$ cat src/rtl/eval_sched.sv
// eval_sched: round-robin share of one eval core; streams 8-word board, start/finish handshake, score return (optional watchdog: EVAL_SCHED_TIMEOUT_EN)
module eval_sched #(
   parameter int N_REQ          = 4,
   parameter int TIMEOUT_CYCLES = 4096
) (
   input  logic                 clk,
   input  logic                 rst,
   input  logic [N_REQ-1:0]     req_i,
   input  logic [N_REQ-1:0]     req_side_i,
   input  logic [N_REQ*32-1:0]  req_data_i,
   output logic [2:0]           board_addr_o,
   output logic [N_REQ-1:0]     grant_o,
   output logic [N_REQ-1:0]     done_o,
   output logic [14:0]          rsp_result_o,
   output logic                 rsp_err_o,
   output logic [31:0]          eval_mem_data_o,
   output logic                 eval_mem_wr_o,
   output logic [2:0]           eval_mem_addr_o,
   output logic                 eval_start_o,
   output logic                 eval_side_o,
   input  logic [14:0]          eval_result_i,
   input  logic                 eval_finished_i
);
   localparam int RW = (N_REQ > 1) ? $clog2(N_REQ) : 1;
   typedef enum logic [2:0] {S_IDLE, S_LOAD, S_START, S_WAIT, S_DONE} state_t;
   state_t           state_q;
   logic [N_REQ-1:0] grant_q, done_q, gnt_d;
   logic [RW-1:0]    rr_q, gidx_q, gidx_d;
   logic [RW:0]      sum;
   logic [2:0]       addr_q;
   logic             wr_q, start_q, side_q, side_lat_q, err_q, tmo;
   logic [14:0]      result_q;
   assign board_addr_o    = addr_q;
   assign eval_mem_addr_o = addr_q;
   assign eval_mem_wr_o   = wr_q;
   assign grant_o         = grant_q;
   assign done_o          = done_q;
   assign rsp_result_o    = result_q;
   assign rsp_err_o       = err_q;
   assign eval_start_o    = start_q;
   assign eval_side_o     = side_q;
`ifdef EVAL_SCHED_TIMEOUT_EN
   localparam int CW = ($clog2(TIMEOUT_CYCLES + 1) > 13) ? $clog2(TIMEOUT_CYCLES + 1) : 13;
   logic [CW-1:0] cnt_q;
   assign tmo = (cnt_q == CW'(TIMEOUT_CYCLES - 1));
   // watchdog: runs only in START/WAIT, so it is zero on every entry to START
   always_ff @(posedge clk or negedge rst)
      if (!rst) cnt_q <= '0;
      else      cnt_q <= (state_q == S_START || state_q == S_WAIT) ? cnt_q + 1'b1 : '0;
`else
   logic timeout_unused;
   assign timeout_unused = |TIMEOUT_CYCLES;
   assign tmo = 1'b0;
`endif
   // round-robin pick: scan from highest offset down so the lowest offset from rr_q wins
   always_comb begin
      gnt_d  = '0;
      gidx_d = '0;
      sum    = '0;
      for (int i = N_REQ - 1; i >= 0; i--) begin
         sum = {1'b0, rr_q} + (RW+1)'(i);
         if (sum >= (RW+1)'(N_REQ)) sum = sum - (RW+1)'(N_REQ);
         if (req_i[sum[RW-1:0]]) begin
            gnt_d              = '0;
            gnt_d[sum[RW-1:0]] = 1'b1;
            gidx_d             = sum[RW-1:0];
         end
      end
   end
   // granted lane's word passes straight through while writing, zero otherwise
   always_comb begin
      eval_mem_data_o = '0;
      for (int i = 0; i < N_REQ; i++)
         if (wr_q && grant_q[i]) eval_mem_data_o = eval_mem_data_o | req_data_i[i*32 +: 32];
   end
   // transaction FSM with registered outputs
   always_ff @(posedge clk or negedge rst) begin
      if (!rst) begin
         state_q    <= S_IDLE;
         grant_q    <= '0;
         done_q     <= '0;
         rr_q       <= '0;
         gidx_q     <= '0;
         addr_q     <= '0;
         wr_q       <= 1'b0;
         start_q    <= 1'b0;
         side_q     <= 1'b0;
         side_lat_q <= 1'b0;
         err_q      <= 1'b0;
         result_q   <= '0;
      end else begin
         done_q <= '0;
         case (state_q)
            S_IDLE:
               if (|req_i) begin
                  grant_q    <= gnt_d;
                  gidx_q     <= gidx_d;
                  side_lat_q <= req_side_i[gidx_d];
                  wr_q       <= 1'b1;
                  addr_q     <= '0;
                  state_q    <= S_LOAD;
               end
            S_LOAD:
               if (addr_q == 3'd7) begin
                  wr_q    <= 1'b0;
                  addr_q  <= '0;
                  start_q <= 1'b1;
                  side_q  <= side_lat_q;
                  state_q <= S_START;
               end else begin
                  addr_q <= addr_q + 3'd1;
               end
            S_START:
               if (tmo) begin
                  start_q  <= 1'b0;
                  result_q <= '0;
                  err_q    <= 1'b1;
                  done_q   <= grant_q;
                  state_q  <= S_DONE;
               end else if (!eval_finished_i) begin
                  start_q <= 1'b0;
                  state_q <= S_WAIT;
               end
            S_WAIT:
               if (eval_finished_i) begin
                  result_q <= eval_result_i;
                  err_q    <= 1'b0;
                  done_q   <= grant_q;
                  state_q  <= S_DONE;
               end else if (tmo) begin
                  result_q <= '0;
                  err_q    <= 1'b1;
                  done_q   <= grant_q;
                  state_q  <= S_DONE;
               end
            S_DONE: begin
               grant_q <= '0;
               side_q  <= 1'b0;
               rr_q    <= (gidx_q == RW'(N_REQ - 1)) ? '0 : gidx_q + 1'b1;
               state_q <= S_IDLE;
            end
            default: state_q <= S_IDLE;
         endcase
      end
   end
endmodule

$ cat config.mk
export PLATFORM = ihp-sg13g2
export DESIGN_NAME = eval_sched
export DESIGN_NICKNAME = d
export VERILOG_FILES = /design/src/rtl/eval_sched.sv
export SDC_FILE = /design/constraint.sdc
export NUM_CORES = 1
export LEC_CHECK = 0
export ABC_AREA = 1
export BUFFER_PORTS_ARGS = -buffer_cell sg13g2_buf_2
export CORE_UTILIZATION = 43
export DETAILED_ROUTE_END_ITERATION = 10
export GPL_ROUTABILITY_DRIVEN = 0
export GPL_TIMING_DRIVEN = 0
export PLACE_DENSITY_LB_ADDON = 0.15
export SKIP_CTS_REPAIR_TIMING = 1
export SLEW_MARGIN = 0
export SYNTH_ARGS = -nofsm -noshare
export SYNTH_HDL_FRONTEND = slang
export SYNTH_SLANG_ARGS = --single-unit
$ cat constraint.sdc
create_clock -name clk -period 1.6 [get_ports clk]
set_input_delay 0.32 -clock clk [delete_from_list [all_inputs] [get_ports clk]]
set_output_delay 0.32 -clock clk [all_outputs]
set_load 0.03 [all_outputs]
$ cat ihp-sg13g2_excerpts/config.mk
# From ihp-sg13g2/config.mk (excerpt)
# The design's config.mk overrides what is set with ?=.
export DONT_USE_CELLS += \
sg13g2_lgcp_1 \
sg13g2_sighold \
sg13g2_slgcp_1 \
sg13g2_dfrbp_2
export CORE_MARGIN ?= 17.5
export PLACE_DENSITY ?= 0.65
export MIN_ROUTING_LAYER    ?= Metal2
export MAX_ROUTING_LAYER    ?= Metal5
$ cat ihp-sg13g2_excerpts/tech.lef
# From ihp-sg13g2/lef/sg13g2_tech.lef (excerpt)
LAYER Metal2
  TYPE ROUTING ;
  DIRECTION VERTICAL ;
  PITCH 0.48 ;
  WIDTH 0.20 ;
END Metal2
LAYER Metal3
  TYPE ROUTING ;
  DIRECTION HORIZONTAL ;
  PITCH 0.42 ;
  WIDTH 0.20 ;
END Metal3
LAYER Metal4
  TYPE ROUTING ;
  DIRECTION VERTICAL ;
  PITCH 0.48 ;
  WIDTH 0.20 ;
END Metal4
LAYER Metal5
  TYPE ROUTING ;
  DIRECTION HORIZONTAL ;
  PITCH 0.42 ;
  WIDTH 0.20 ;
END Metal5
# From ihp-sg13g2/lef/sg13g2_stdcell.lef (excerpt)
SITE CoreSite
  CLASS CORE ;
  SIZE 0.48 BY 3.78 ;
END CoreSite
$ cat ihp-sg13g2_excerpts/setRC.tcl
# From ihp-sg13g2/setRC.tcl (excerpt)
# kohm/um and pF/um, for estimates until the routed wires are extracted.
set_layer_rc -layer Metal2 -resistance 2.53519E-03 -capacitance 1.69121E-04
set_layer_rc -layer Metal3 -resistance 1.54329E-03 -capacitance 1.82832E-04
set_layer_rc -layer Metal4 -resistance 6.31424E-04 -capacitance 1.66454E-04
set_layer_rc -layer Metal5 -resistance 6.84051E-04 -capacitance 8.57431E-05
set_wire_rc -signal -resistance 2.07259E-03 -capacitance 1.73072E-04
set_wire_rc -clock -resistance 2.48603E-03 -capacitance 1.44812E-04
$ cat ihp-sg13g2_excerpts/cells.lib
/* Excerpt of the cell library that the flow read, with its values unchanged. Cells: for some kinds
   of gate, the type with the most instances after synthesis of the first run. Some cells of the
   worst setup path after synthesis of the first run are included. Delay tables are given for some
   arcs of that path, cut to the rows and columns near its slews and loads. Where several tables fit
   an arc's edges, the slowest sets its delay; tables that set no delay on this path are left out.
   Further tables are examples, with their first few index points only. Other cells, attributes and
   tables are omitted. */
/* ihp-sg13g2/lib/sg13g2_stdcell_typ_1p20V_25C.lib */
library (sg13g2_stdcell_typ_1p20V_25C) {
  delay_model : table_lookup;
  capacitive_load_unit (1,pf);
  leakage_power_unit : "1pW";
  time_unit : "1ns";
  voltage_unit : "1V";
  nom_temperature : 25;
  nom_voltage : 1.2;
  operating_conditions (sg13g2_stdcell_typ_1p20V_25C) {
    process : 1;
    temperature : 25;
    voltage : 1.2;
  }
  lu_table_template (TIMING_DELAY_7x7ds1) {
    variable_1 : input_net_transition;
    variable_2 : total_output_net_capacitance;
  }
  power_lut_template (passive_POWER_7x1ds1) {
    variable_1 : input_transition_time;
  }
  cell (sg13g2_a22oi_1) {
    area : 10.8486;
    cell_leakage_power : 138.865;
    pin (Y) {
      direction : "output";
      function : "!((A1*A2)+(B1*B2))";
      max_capacitance : 0.3;
      timing () {
        related_pin : "A1";
        timing_sense : negative_unate;
        timing_type : combinational;
        when : "(A2 * B1)";
        cell_fall (TIMING_DELAY_7x7ds1) {
          index_1 ("0.0966, 0.174");
          index_2 ("0.001, 0.0234");
          values ( \
            "0.0760862, 0.181709", \
            "0.0964667, 0.219119" \
          );
        }
      }
    }
    pin (A1) {
      direction : "input";
      capacitance : 0.00310361;
    }
    pin (A2) {
      direction : "input";
      capacitance : 0.00309569;
    }
    pin (B1) {
      direction : "input";
      capacitance : 0.00303787;
    }
    pin (B2) {
      direction : "input";
      capacitance : 0.00301539;
    }
  }
  cell (sg13g2_buf_1) {
    area : 7.2576;
    pin (X) {
      direction : "output";
      function : "A";
      max_capacitance : 0.3;
      timing () {
        related_pin : "A";
        timing_sense : positive_unate;
        timing_type : combinational;
        cell_rise (TIMING_DELAY_7x7ds1) {
          index_1 ("0.0186, 0.0966");
          index_2 ("0.0234, 0.039, 0.0648");
          values ( \
            "0.115315, 0.158891, 0.230819", \
            "0.149228, 0.192875, 0.26469" \
          );
        }
      }
    }
    pin (A) {
      direction : "input";
      capacitance : 0.00226339;
    }
  }
  cell (sg13g2_dfrbpq_1) {
    area : 48.9888;
    cell_leakage_power : 510.516;
    pin (Q) {
      direction : "output";
      function : "IQ";
      max_capacitance : 0.3;
      timing () {
        related_pin : "CLK";
        timing_sense : non_unate;
        timing_type : rising_edge;
        cell_rise (TIMING_DELAY_7x7ds1) {
          index_1 ("0.0186, 0.0966");
          index_2 ("0.039, 0.0648");
          values ( \
            "0.264872, 0.336742", \
            "0.303134, 0.374646" \
          );
        }
      }
    }
    pin (CLK) {
      direction : "input";
      capacitance : 0.00276968;
      internal_power () {
        rise_power (passive_POWER_7x1ds1) {
          index_1 ("0.0186, 0.0966");
          values ( \
            "0.0110468, 0.0106605" \
          );
        }
      }
    }
    pin (D) {
      direction : "input";
      capacitance : 0.00141962;
    }
    pin (RESET_B) {
      direction : "input";
      capacitance : 0.00508666;
    }
    ff (IQ,IQN) {
      clear : "RESET_B'";
      clocked_on : "CLK";
      next_state : "D";
    }
  }
  cell (sg13g2_inv_1) {
    area : 5.4432;
    pin (Y) {
      direction : "output";
      function : "!(A)";
      max_capacitance : 0.3;
      timing () {
        related_pin : "A";
        timing_sense : negative_unate;
        timing_type : combinational;
        cell_rise (TIMING_DELAY_7x7ds1) {
          index_1 ("0.0186, 0.0966");
          index_2 ("0.001, 0.0234");
          values ( \
            "0.0205647, 0.0848969", \
            "0.0398334, 0.127379" \
          );
        }
      }
    }
    pin (A) {
      direction : "input";
      capacitance : 0.00286745;
    }
  }
  cell (sg13g2_nand2_1) {
    area : 7.2576;
    cell_leakage_power : 81.2456;
    pin (Y) {
      direction : "output";
      function : "!(A*B)";
      max_capacitance : 0.3;
      timing () {
        related_pin : "B";
        timing_sense : negative_unate;
        timing_type : combinational;
        cell_rise (TIMING_DELAY_7x7ds1) {
          index_1 ("0.0186, 0.0966, 0.174");
          index_2 ("0.0234, 0.039");
          values ( \
            "0.090237, 0.133536", \
            "0.133473, 0.178013", \
            "0.1681, 0.217453" \
          );
        }
        cell_fall (TIMING_DELAY_7x7ds1) {
          index_1 ("0.0966, 0.174, 0.3294");
          index_2 ("0.001, 0.0234");
          values ( \
            "0.0596944, 0.16506", \
            "0.0739712, 0.196359", \
            "0.0923331, 0.247586" \
          );
        }
      }
    }
    pin (A) {
      direction : "input";
      capacitance : 0.00288593;
    }
    pin (B) {
      direction : "input";
      capacitance : 0.00297812;
    }
  }
  cell (sg13g2_nor2_1) {
    area : 7.2576;
    cell_leakage_power : 82.9235;
    pin (Y) {
      direction : "output";
      function : "!(A+B)";
      max_capacitance : 0.3;
    }
    pin (A) {
      direction : "input";
      capacitance : 0.00304068;
    }
    pin (B) {
      direction : "input";
      capacitance : 0.00291906;
    }
  }
}
# [Use of the excerpt's cells after synthesis of the first run]
[synth_cell_usage] cell="nand2_1" count=92 area_um2=667.7
[synth_cell_usage] cell="a22oi_1" count=66 area_um2=716.0
[synth_cell_usage] cell="dfrbpq_1" count=37 area_um2=1812.6
[synth_cell_usage] cell="nor2_1" count=23 area_um2=166.9
[synth_cell_usage] cell="inv_1" count=23 area_um2=125.2
[synth_cell_usage] cell="buf_1" count=16 area_um2=116.1
[synth_cell_usage] cell="types not in the excerpt (19)" count=88 area_um2=1037.8
[synth_cell_usage] cell="all cells" count=345 area_um2=4642.4

# [Cell delays on the worst setup path before layout of the first run]
# OpenSTA, ideal clock, no wires.
[synth_path_start] path_kind="register to output" launch_clock_arrival_ns=0.0000
[synth_arcs] cell="dfrbpq_1" pins="CLK->Q" edges="rise->rise" in_slew_ns=0.0000 load_cap_pF=0.0449 arc_delay_ns=0.2722 t_out_ns=0.2722
[synth_arcs] cell="nand2_1" pins="B->Y" edges="rise->fall" in_slew_ns=0.1892 load_cap_pF=0.0028 arc_delay_ns=0.0860 t_out_ns=0.3582
[synth_arcs] cell="inv_1" pins="A->Y" edges="fall->rise" in_slew_ns=0.0543 load_cap_pF=0.0130 arc_delay_ns=0.0697 t_out_ns=0.4278
[synth_arcs] cell="buf_1" pins="A->X" edges="rise->rise" in_slew_ns=0.0659 load_cap_pF=0.0308 arc_delay_ns=0.1566 t_out_ns=0.5844
[synth_arcs] cell="a22oi_1" pins="A1->Y" edges="rise->fall" in_slew_ns=0.1337 load_cap_pF=0.0029 arc_delay_ns=0.0953 t_out_ns=0.6797
[synth_arcs] cell="nand2_1" pins="B->Y" edges="fall->rise" in_slew_ns=0.0661 load_cap_pF=0.0300 arc_delay_ns=0.1352 t_out_ns=0.8149
[synth_path_end] arrival_time_ns=0.8149 t_required_ns=1.2800 path_slack_ns=0.4651

==> impl_metrics.json, run 1 <==
{
  "syn_nets": 499,
  "die_w_microns": 139,
  "yosysUniqueCellTypes": 25,
  "syn_area_per_cell_sq_um": 13.5,
  "cellPowerDensity_nw_per_um2": 820,
  "period_share_pct": 94.2,
  "row_count": 27,
  "dp_hpwl_microns": 14700,
  "fp.dieH_microns": 139,
  "post_drt_wl_per_cell_microns": 28.0,
  "r2r_slack_ns": 0.19,
  "grt_max_degree": 9,
  "finalSetupViolCount": 0,
  "ys_ff_latch": 37,
  "synth-simple-area-share_pct": 28.3,
  "multi_input_area_sq_um": 2490,
  "p_leak_nw": 266,
  "outcome": "completed",
  "timing.slew.headroom_pct": 89.9,
  "reg2reg_depth": 12,
  "hold_class": "in -> async",
  "port_buffers": 217,
  "grt_pass1_vias": 3365,
  "yosysWarnings": 1,
  "synth_comb_area_leader": "simple AND/OR/NAND/NOR gates",
  "coreArea_sq_um": 10500,
  "drt_iter0_drc": 243,
  "antenna_cells": 0,
  "clock_latency_ns": 0.22,
  "fin_util_pct": 66.3,
  "syn2layout_area_growth_pct": 50.4,
  "cts_tree": "done",
  "r2r-end": "side_lat_q",
  "critPathLaunchType": "register",
  "maxSlewViolCount": 0,
  "numCtsBuffers": 9,
  "worstReg2RegStart": "rr_q[1]",
  "synth_xor_area_share_pct": 0.313,
  "via_count": 3416,
  "syn_inst": 345,
  "synthMuxAreaShare_pct": 5.86,
  "drive_above_1_share_pct": 43.6,
  "nFillCells": 575,
  "setup_tns_ns": 0,
  "fin_worst_skew_ns": 0.00293,
  "wl_metal2_microns": 8480,
  "viasPerCell": 5.72,
  "grt.total_usage_pct": 11.5,
  "worstPathMaxFanout": 8,
  "cap_violations": 0,
  "pre_cts_ws_ns": 0.161,
  "netlist.area_leader.share_pct": 39.0,
  "firstDrtPassIters": 4,
  "syn_area_sq_um": 4640,
  "fin_ws_ns": 0.0932,
  "fmax_ghz": 0.664,
  "clk_pin_slew_ns": 0.04,
  "globalRouteOverflowTotal": 0,
  "cts.sinks": 37,
  "seq_area_sq_um": 1810,
  "worst_slew_pin_slew_ns": 0.252,
  "synth_compound_area_share_pct": 19.1,
  "wl_metal4_microns": 740,
  "top_layer": "Metal4",
  "synth_flop_cell": "dfrbpq_1",
  "layout_min_cycle_time_ns": 1.51,
  "crit_type": "reg -> out",
  "io_pins": 219,
  "grt_pass1_wl_microns": 24700,
  "nNetsFinal": 750,
  "h-tree-depth": 3,
  "clk_path_buf_depth": 2,
  "grt_setup_unrepaired": "false",
  "cp.arrival_ns": 1.19,
  "drc_errors": 0,
  "hold_violations": 0,
  "tap_cells": 0,
  "antenna_found_initial": 0,
  "die_area_sq_um": 19300,
  "netlist_top_cells_area": "dfrbpq_1 39%, a22oi_1 15%, nand2_1 14%",
  "ctsRootBufferMaster": "buf_4",
  "end_kind": "output pin",
  "drt-total-wl_microns": 16700,
  "drv_fanout": 0,
  "start_util_pct": 44.1,
  "ir_drop_mv": 12.7,
  "wl_metal3_microns": 7490,
  "ant_nets": 0,
  "required_ns": 1.28,
  "yosysTopAreaCell": "dfrbpq_1",
  "ys_seq_area_share_pct": 39.0
}
metal layers:
metal | track usage [%] | up-vias
Metal1 | - | 1728
Metal2 | 28.6 | 1573
Metal3 | 18.3 | 115
Metal4 | 0.532 | 0
Metal5 | 0 | -
state kept, by name, indices dropped and copies added (netlist names):
signal	cells
state_q	3
eval_mem_wr_o	1
rsp_result_o	15
eval_start_o	1
side_lat_q	1
rr_q	2
board_addr_o	3
eval_side_o	1
grant_o	4
done_o	4
gidx_q	2
stage by stage:
step                cell area (sq um)  instances  hold slack, ns  power [mW]
finish                           6990        597           0.282        5.73
global route                     6990        597           0.263        6.08
CTS                              6930        597           0.276        5.68
detailed placement               6780        585           0.288        5.26
global placement                 6610        562           0.282        5.12
floorplan                        4640        345           0.282        4.07
critical path, stage by stage (launching register included):
cell	delay [ns]
dfrbpq_1	0.24
nand2_1	0.08
inv_1	0.10
buf_1	0.13
buf_2	0.15
a22oi_1	0.08
nand2_1	0.06
buf_2	0.13
cell families after synthesis:
logic type	after synthesis
xor gates and xnor gates	1
buffers and inverters	45
muxes	15
other	1
and+or+nand+nor	164
AOI/OAI and AO/OA	82
DFF	37
cells in the final DEF, fill, tap and decap left out, types with 4 or more instances in the layout:
cell type  synthesis  layout
buf_2              0     225
nand2_1           92      92
a22oi_1           66      66
dfrbpq_1          37      37
inv_1             23      26
buf_1             16      25
nor2_1            23      23
nand3_1           18      18
mux2_1            15      15
buf_4              0      15
nor2b_1            7       7
nand2_2            7       7
o21ai_1            7       7
nor2_2             5       5
nor3_1             4       4
nand2b_1           4       4
a21o_1             4       4
how the worst max path moves through the flow:
| stage | start | to |
|---|---|---|
| CTS | eval_mem_wr_o | eval_mem_data_o[14] |
| global placement | req_i[2] | board_addr_o[2] |
| floorplan | eval_mem_wr_o | eval_mem_data_o[2] |
| finish | eval_mem_wr_o | eval_mem_data_o[14] |
| global route | eval_mem_wr_o | eval_mem_data_o[18] |
| detailed placement | req_i[2] | board_addr_o[2] |
cells in the mapped netlist (all sizes together) (5+ instances only):
library cell / number
buf: 19
mux2: 15
inv: 26
a21oi: 5
a22oi: 66
dfrbpq: 37
nand2: 99
nand3: 18
nor2: 28
nor2b: 7
o21ai: 7
where the power goes:
group / switching (mW) / internal [mW]
Clock: 0.202 / 0.211
Sequential: 0.187 / 1.82
Combinational: 2.05 / 1.26
Total: 2.44 / 3.29
final cells by class:
| class | instances | share of cell area, % |
|---|---|---|
| plain buffers | 19 | 2.70 |
| clock buffers | 9 | 1.87 |
| clock inverters | 3 | 0.234 |
| inverters | 26 | 2.16 |
| multi-input cells | 262 | 35.6 |
| flip-flops and latches | 37 | 25.9 |
| tie cells | 1 | 0.104 |
| repair buffers | 240 | 31.4 |
Power figures use the tool's default switching activity.
==> run 2, diff against run 1 <==
==> constraint.sdc (replaced) <==
create_clock -name clk -period 1.7 [get_ports clk]
set_input_delay 0.34 -clock clk [delete_from_list [all_inputs] [get_ports clk]]
set_output_delay 0.34 -clock clk [all_outputs]
set_load 0.03 [all_outputs]
==> impl_metrics.json, run 2 (synthesis gave the netlist of run 1 again) <==
{
  "ant_nets": 0,
  "finalSetupViolCount": 0,
  "dp_hpwl_microns": 14700,
  "port_buffers": 217,
  "firstDrtPassIters": 4,
  "grt_setup_unrepaired": "false",
  "end_kind": "output pin",
  "globalRouteOverflowTotal": 0,
  "start_util_pct": 44.1,
  "seq_area_sq_um": 1810,
  "die_area_sq_um": 19300,
  "ctsRootBufferMaster": "buf_4",
  "timing.slew.headroom_pct": 89.9,
  "hold_violations": 0,
  "grt_pass1_wl_microns": 24700,
  "row_count": 27,
  "mostFrequentLayoutCell": "buf_2",
  "layout_min_cycle_time_ns": 1.59,
  "cap_violations": 0,
  "via_count": 3423,
  "cp.arrival_ns": 1.25,
  "cellPowerDensity_nw_per_um2": 772,
  "critPathLaunchType": "register",
  "outcome": "completed",
  "grt_pass1_vias": 3365,
  "grt.total_usage_pct": 11.5,
  "h-tree-depth": 3,
  "clk_path_buf_depth": 2,
  "ir_drop_mv": 11.6,
  "tap_cells": 0,
  "drv_fanout": 0,
  "fp.dieH_microns": 139,
  "largest_reg_flops": 15,
  "clock_latency_ns": 0.22,
  "clk_pin_slew_ns": 0.04,
  "drt_iter0_drc": 253,
  "required_ns": 1.36,
  "r2r-end": "side_lat_q",
  "post_drt_wl_per_cell_microns": 28.0,
  "fin_worst_skew_ns": 0.00281,
  "viasPerCell": 5.73,
  "p_leak_nw": 266,
  "die_w_microns": 139,
  "drive_above_1_share_pct": 42.4,
  "reg2reg_depth": 12,
  "cts_tree": "done",
  "crit_type": "reg -> out",
  "period_share_pct": 93.8,
  "cts.sinks": 37,
  "drt-total-wl_microns": 16700,
  "worstReg2RegStart": "rr_q[0]",
  "setup_tns_ns": 0,
  "worst_slew_pin_slew_ns": 0.252,
  "nNetsFinal": 750,
  "antenna_found_initial": 0,
  "drc_errors": 0,
  "worstPathMaxFanout": 8,
  "grt_max_degree": 9,
  "r2r_slack_ns": 0.24,
  "numCtsBuffers": 9,
  "maxSlewViolCount": 0,
  "io_pins": 219,
  "nFillCells": 584,
  "syn2layout_area_growth_pct": 49.4,
  "hold_class": "in -> async",
  "coreArea_sq_um": 10500,
  "final_cell_mix": "224 x buf_2, 92 x nand2_1, 66 x a22oi_1",
  "antenna_cells": 0,
  "fmax_ghz": 0.627,
  "multi_input_area_sq_um": 2490,
  "finalPower_mw": 5.36
}
## run 2: changes by cell type in the layout (fill, tap and decap cells not counted)
cell   change
buf_1      +7
buf_2      -1
buf_4      -6
## run 2: final cells by class
| type | count | share of cell area [%] |
|---|---|---|
| Tie cell | 1 | 0.105 |
| Sequential cell | 37 | 26.1 |
| Clock inverter | 3 | 0.235 |
| Timing Repair Buffer | 240 | 31.0 |
| Clock buffer | 9 | 1.88 |
| Inverter | 26 | 2.17 |
| Multi-Input combinational cell | 262 | 35.8 |
| Buffer | 19 | 2.69 |
## run 2: layer usage
| layer | vias to the layer above | GRT usage (%) | wire length (microns) | part of all wire [%] |
|---|---|---|---|---|
| Metal1 | 1728 | - | - | - |
| Metal3 | 120 | 18.3 | 7500 | 45 |
| Metal4 | 0 | 0.532 | 802 | 4.8 |
| Metal2 | 1575 | 28.6 | 8410 | 50 |
| Metal5 | - | 0 | 0 | 0 |
## run 2: worst max-delay path, stage by stage (launching register included)
cell      delay, ns
dfrbpq_1       0.24
nand2_1        0.08
inv_1          0.11
buf_1          0.13
buf_1          0.19
a22oi_1        0.10
nand2_1        0.06
buf_2          0.13
## run 2: power by group
part           switching [mW]  internal, mW  total [mW]
clock network           0.190         0.199       0.389
logic                    1.93          1.16        3.08
registers               0.176          1.71        1.88
## run 2: through the flow
step                std cells  hold slack [ns]  setup slack [ns]  area [sq um]  util, %
floorplan                 345            0.282             0.545          4640        -
global placement          562            0.282             0.342          6610     62.8
detailed placement        585            0.288             0.241          6780     64.4
CTS                       597            0.296            0.0799          6930     65.8
global route              597            0.283           0.00239          6940     65.9
finish                    597            0.296             0.105          6940     65.9
## run 2: how the worst max path moves through the flow
stage / startpoint / cells after the start / to
after CTS: eval_mem_wr_o / 7 / eval_mem_data_o[14]
after floorplan: eval_mem_wr_o / 5 / eval_mem_data_o[2]
final: eval_mem_wr_o / 7 / eval_mem_data_o[14]
after global placement: req_i[2] / 8 / board_addr_o[2]
after detailed placement: req_i[2] / 9 / board_addr_o[2]
after global routing: eval_mem_wr_o / 7 / eval_mem_data_o[23]
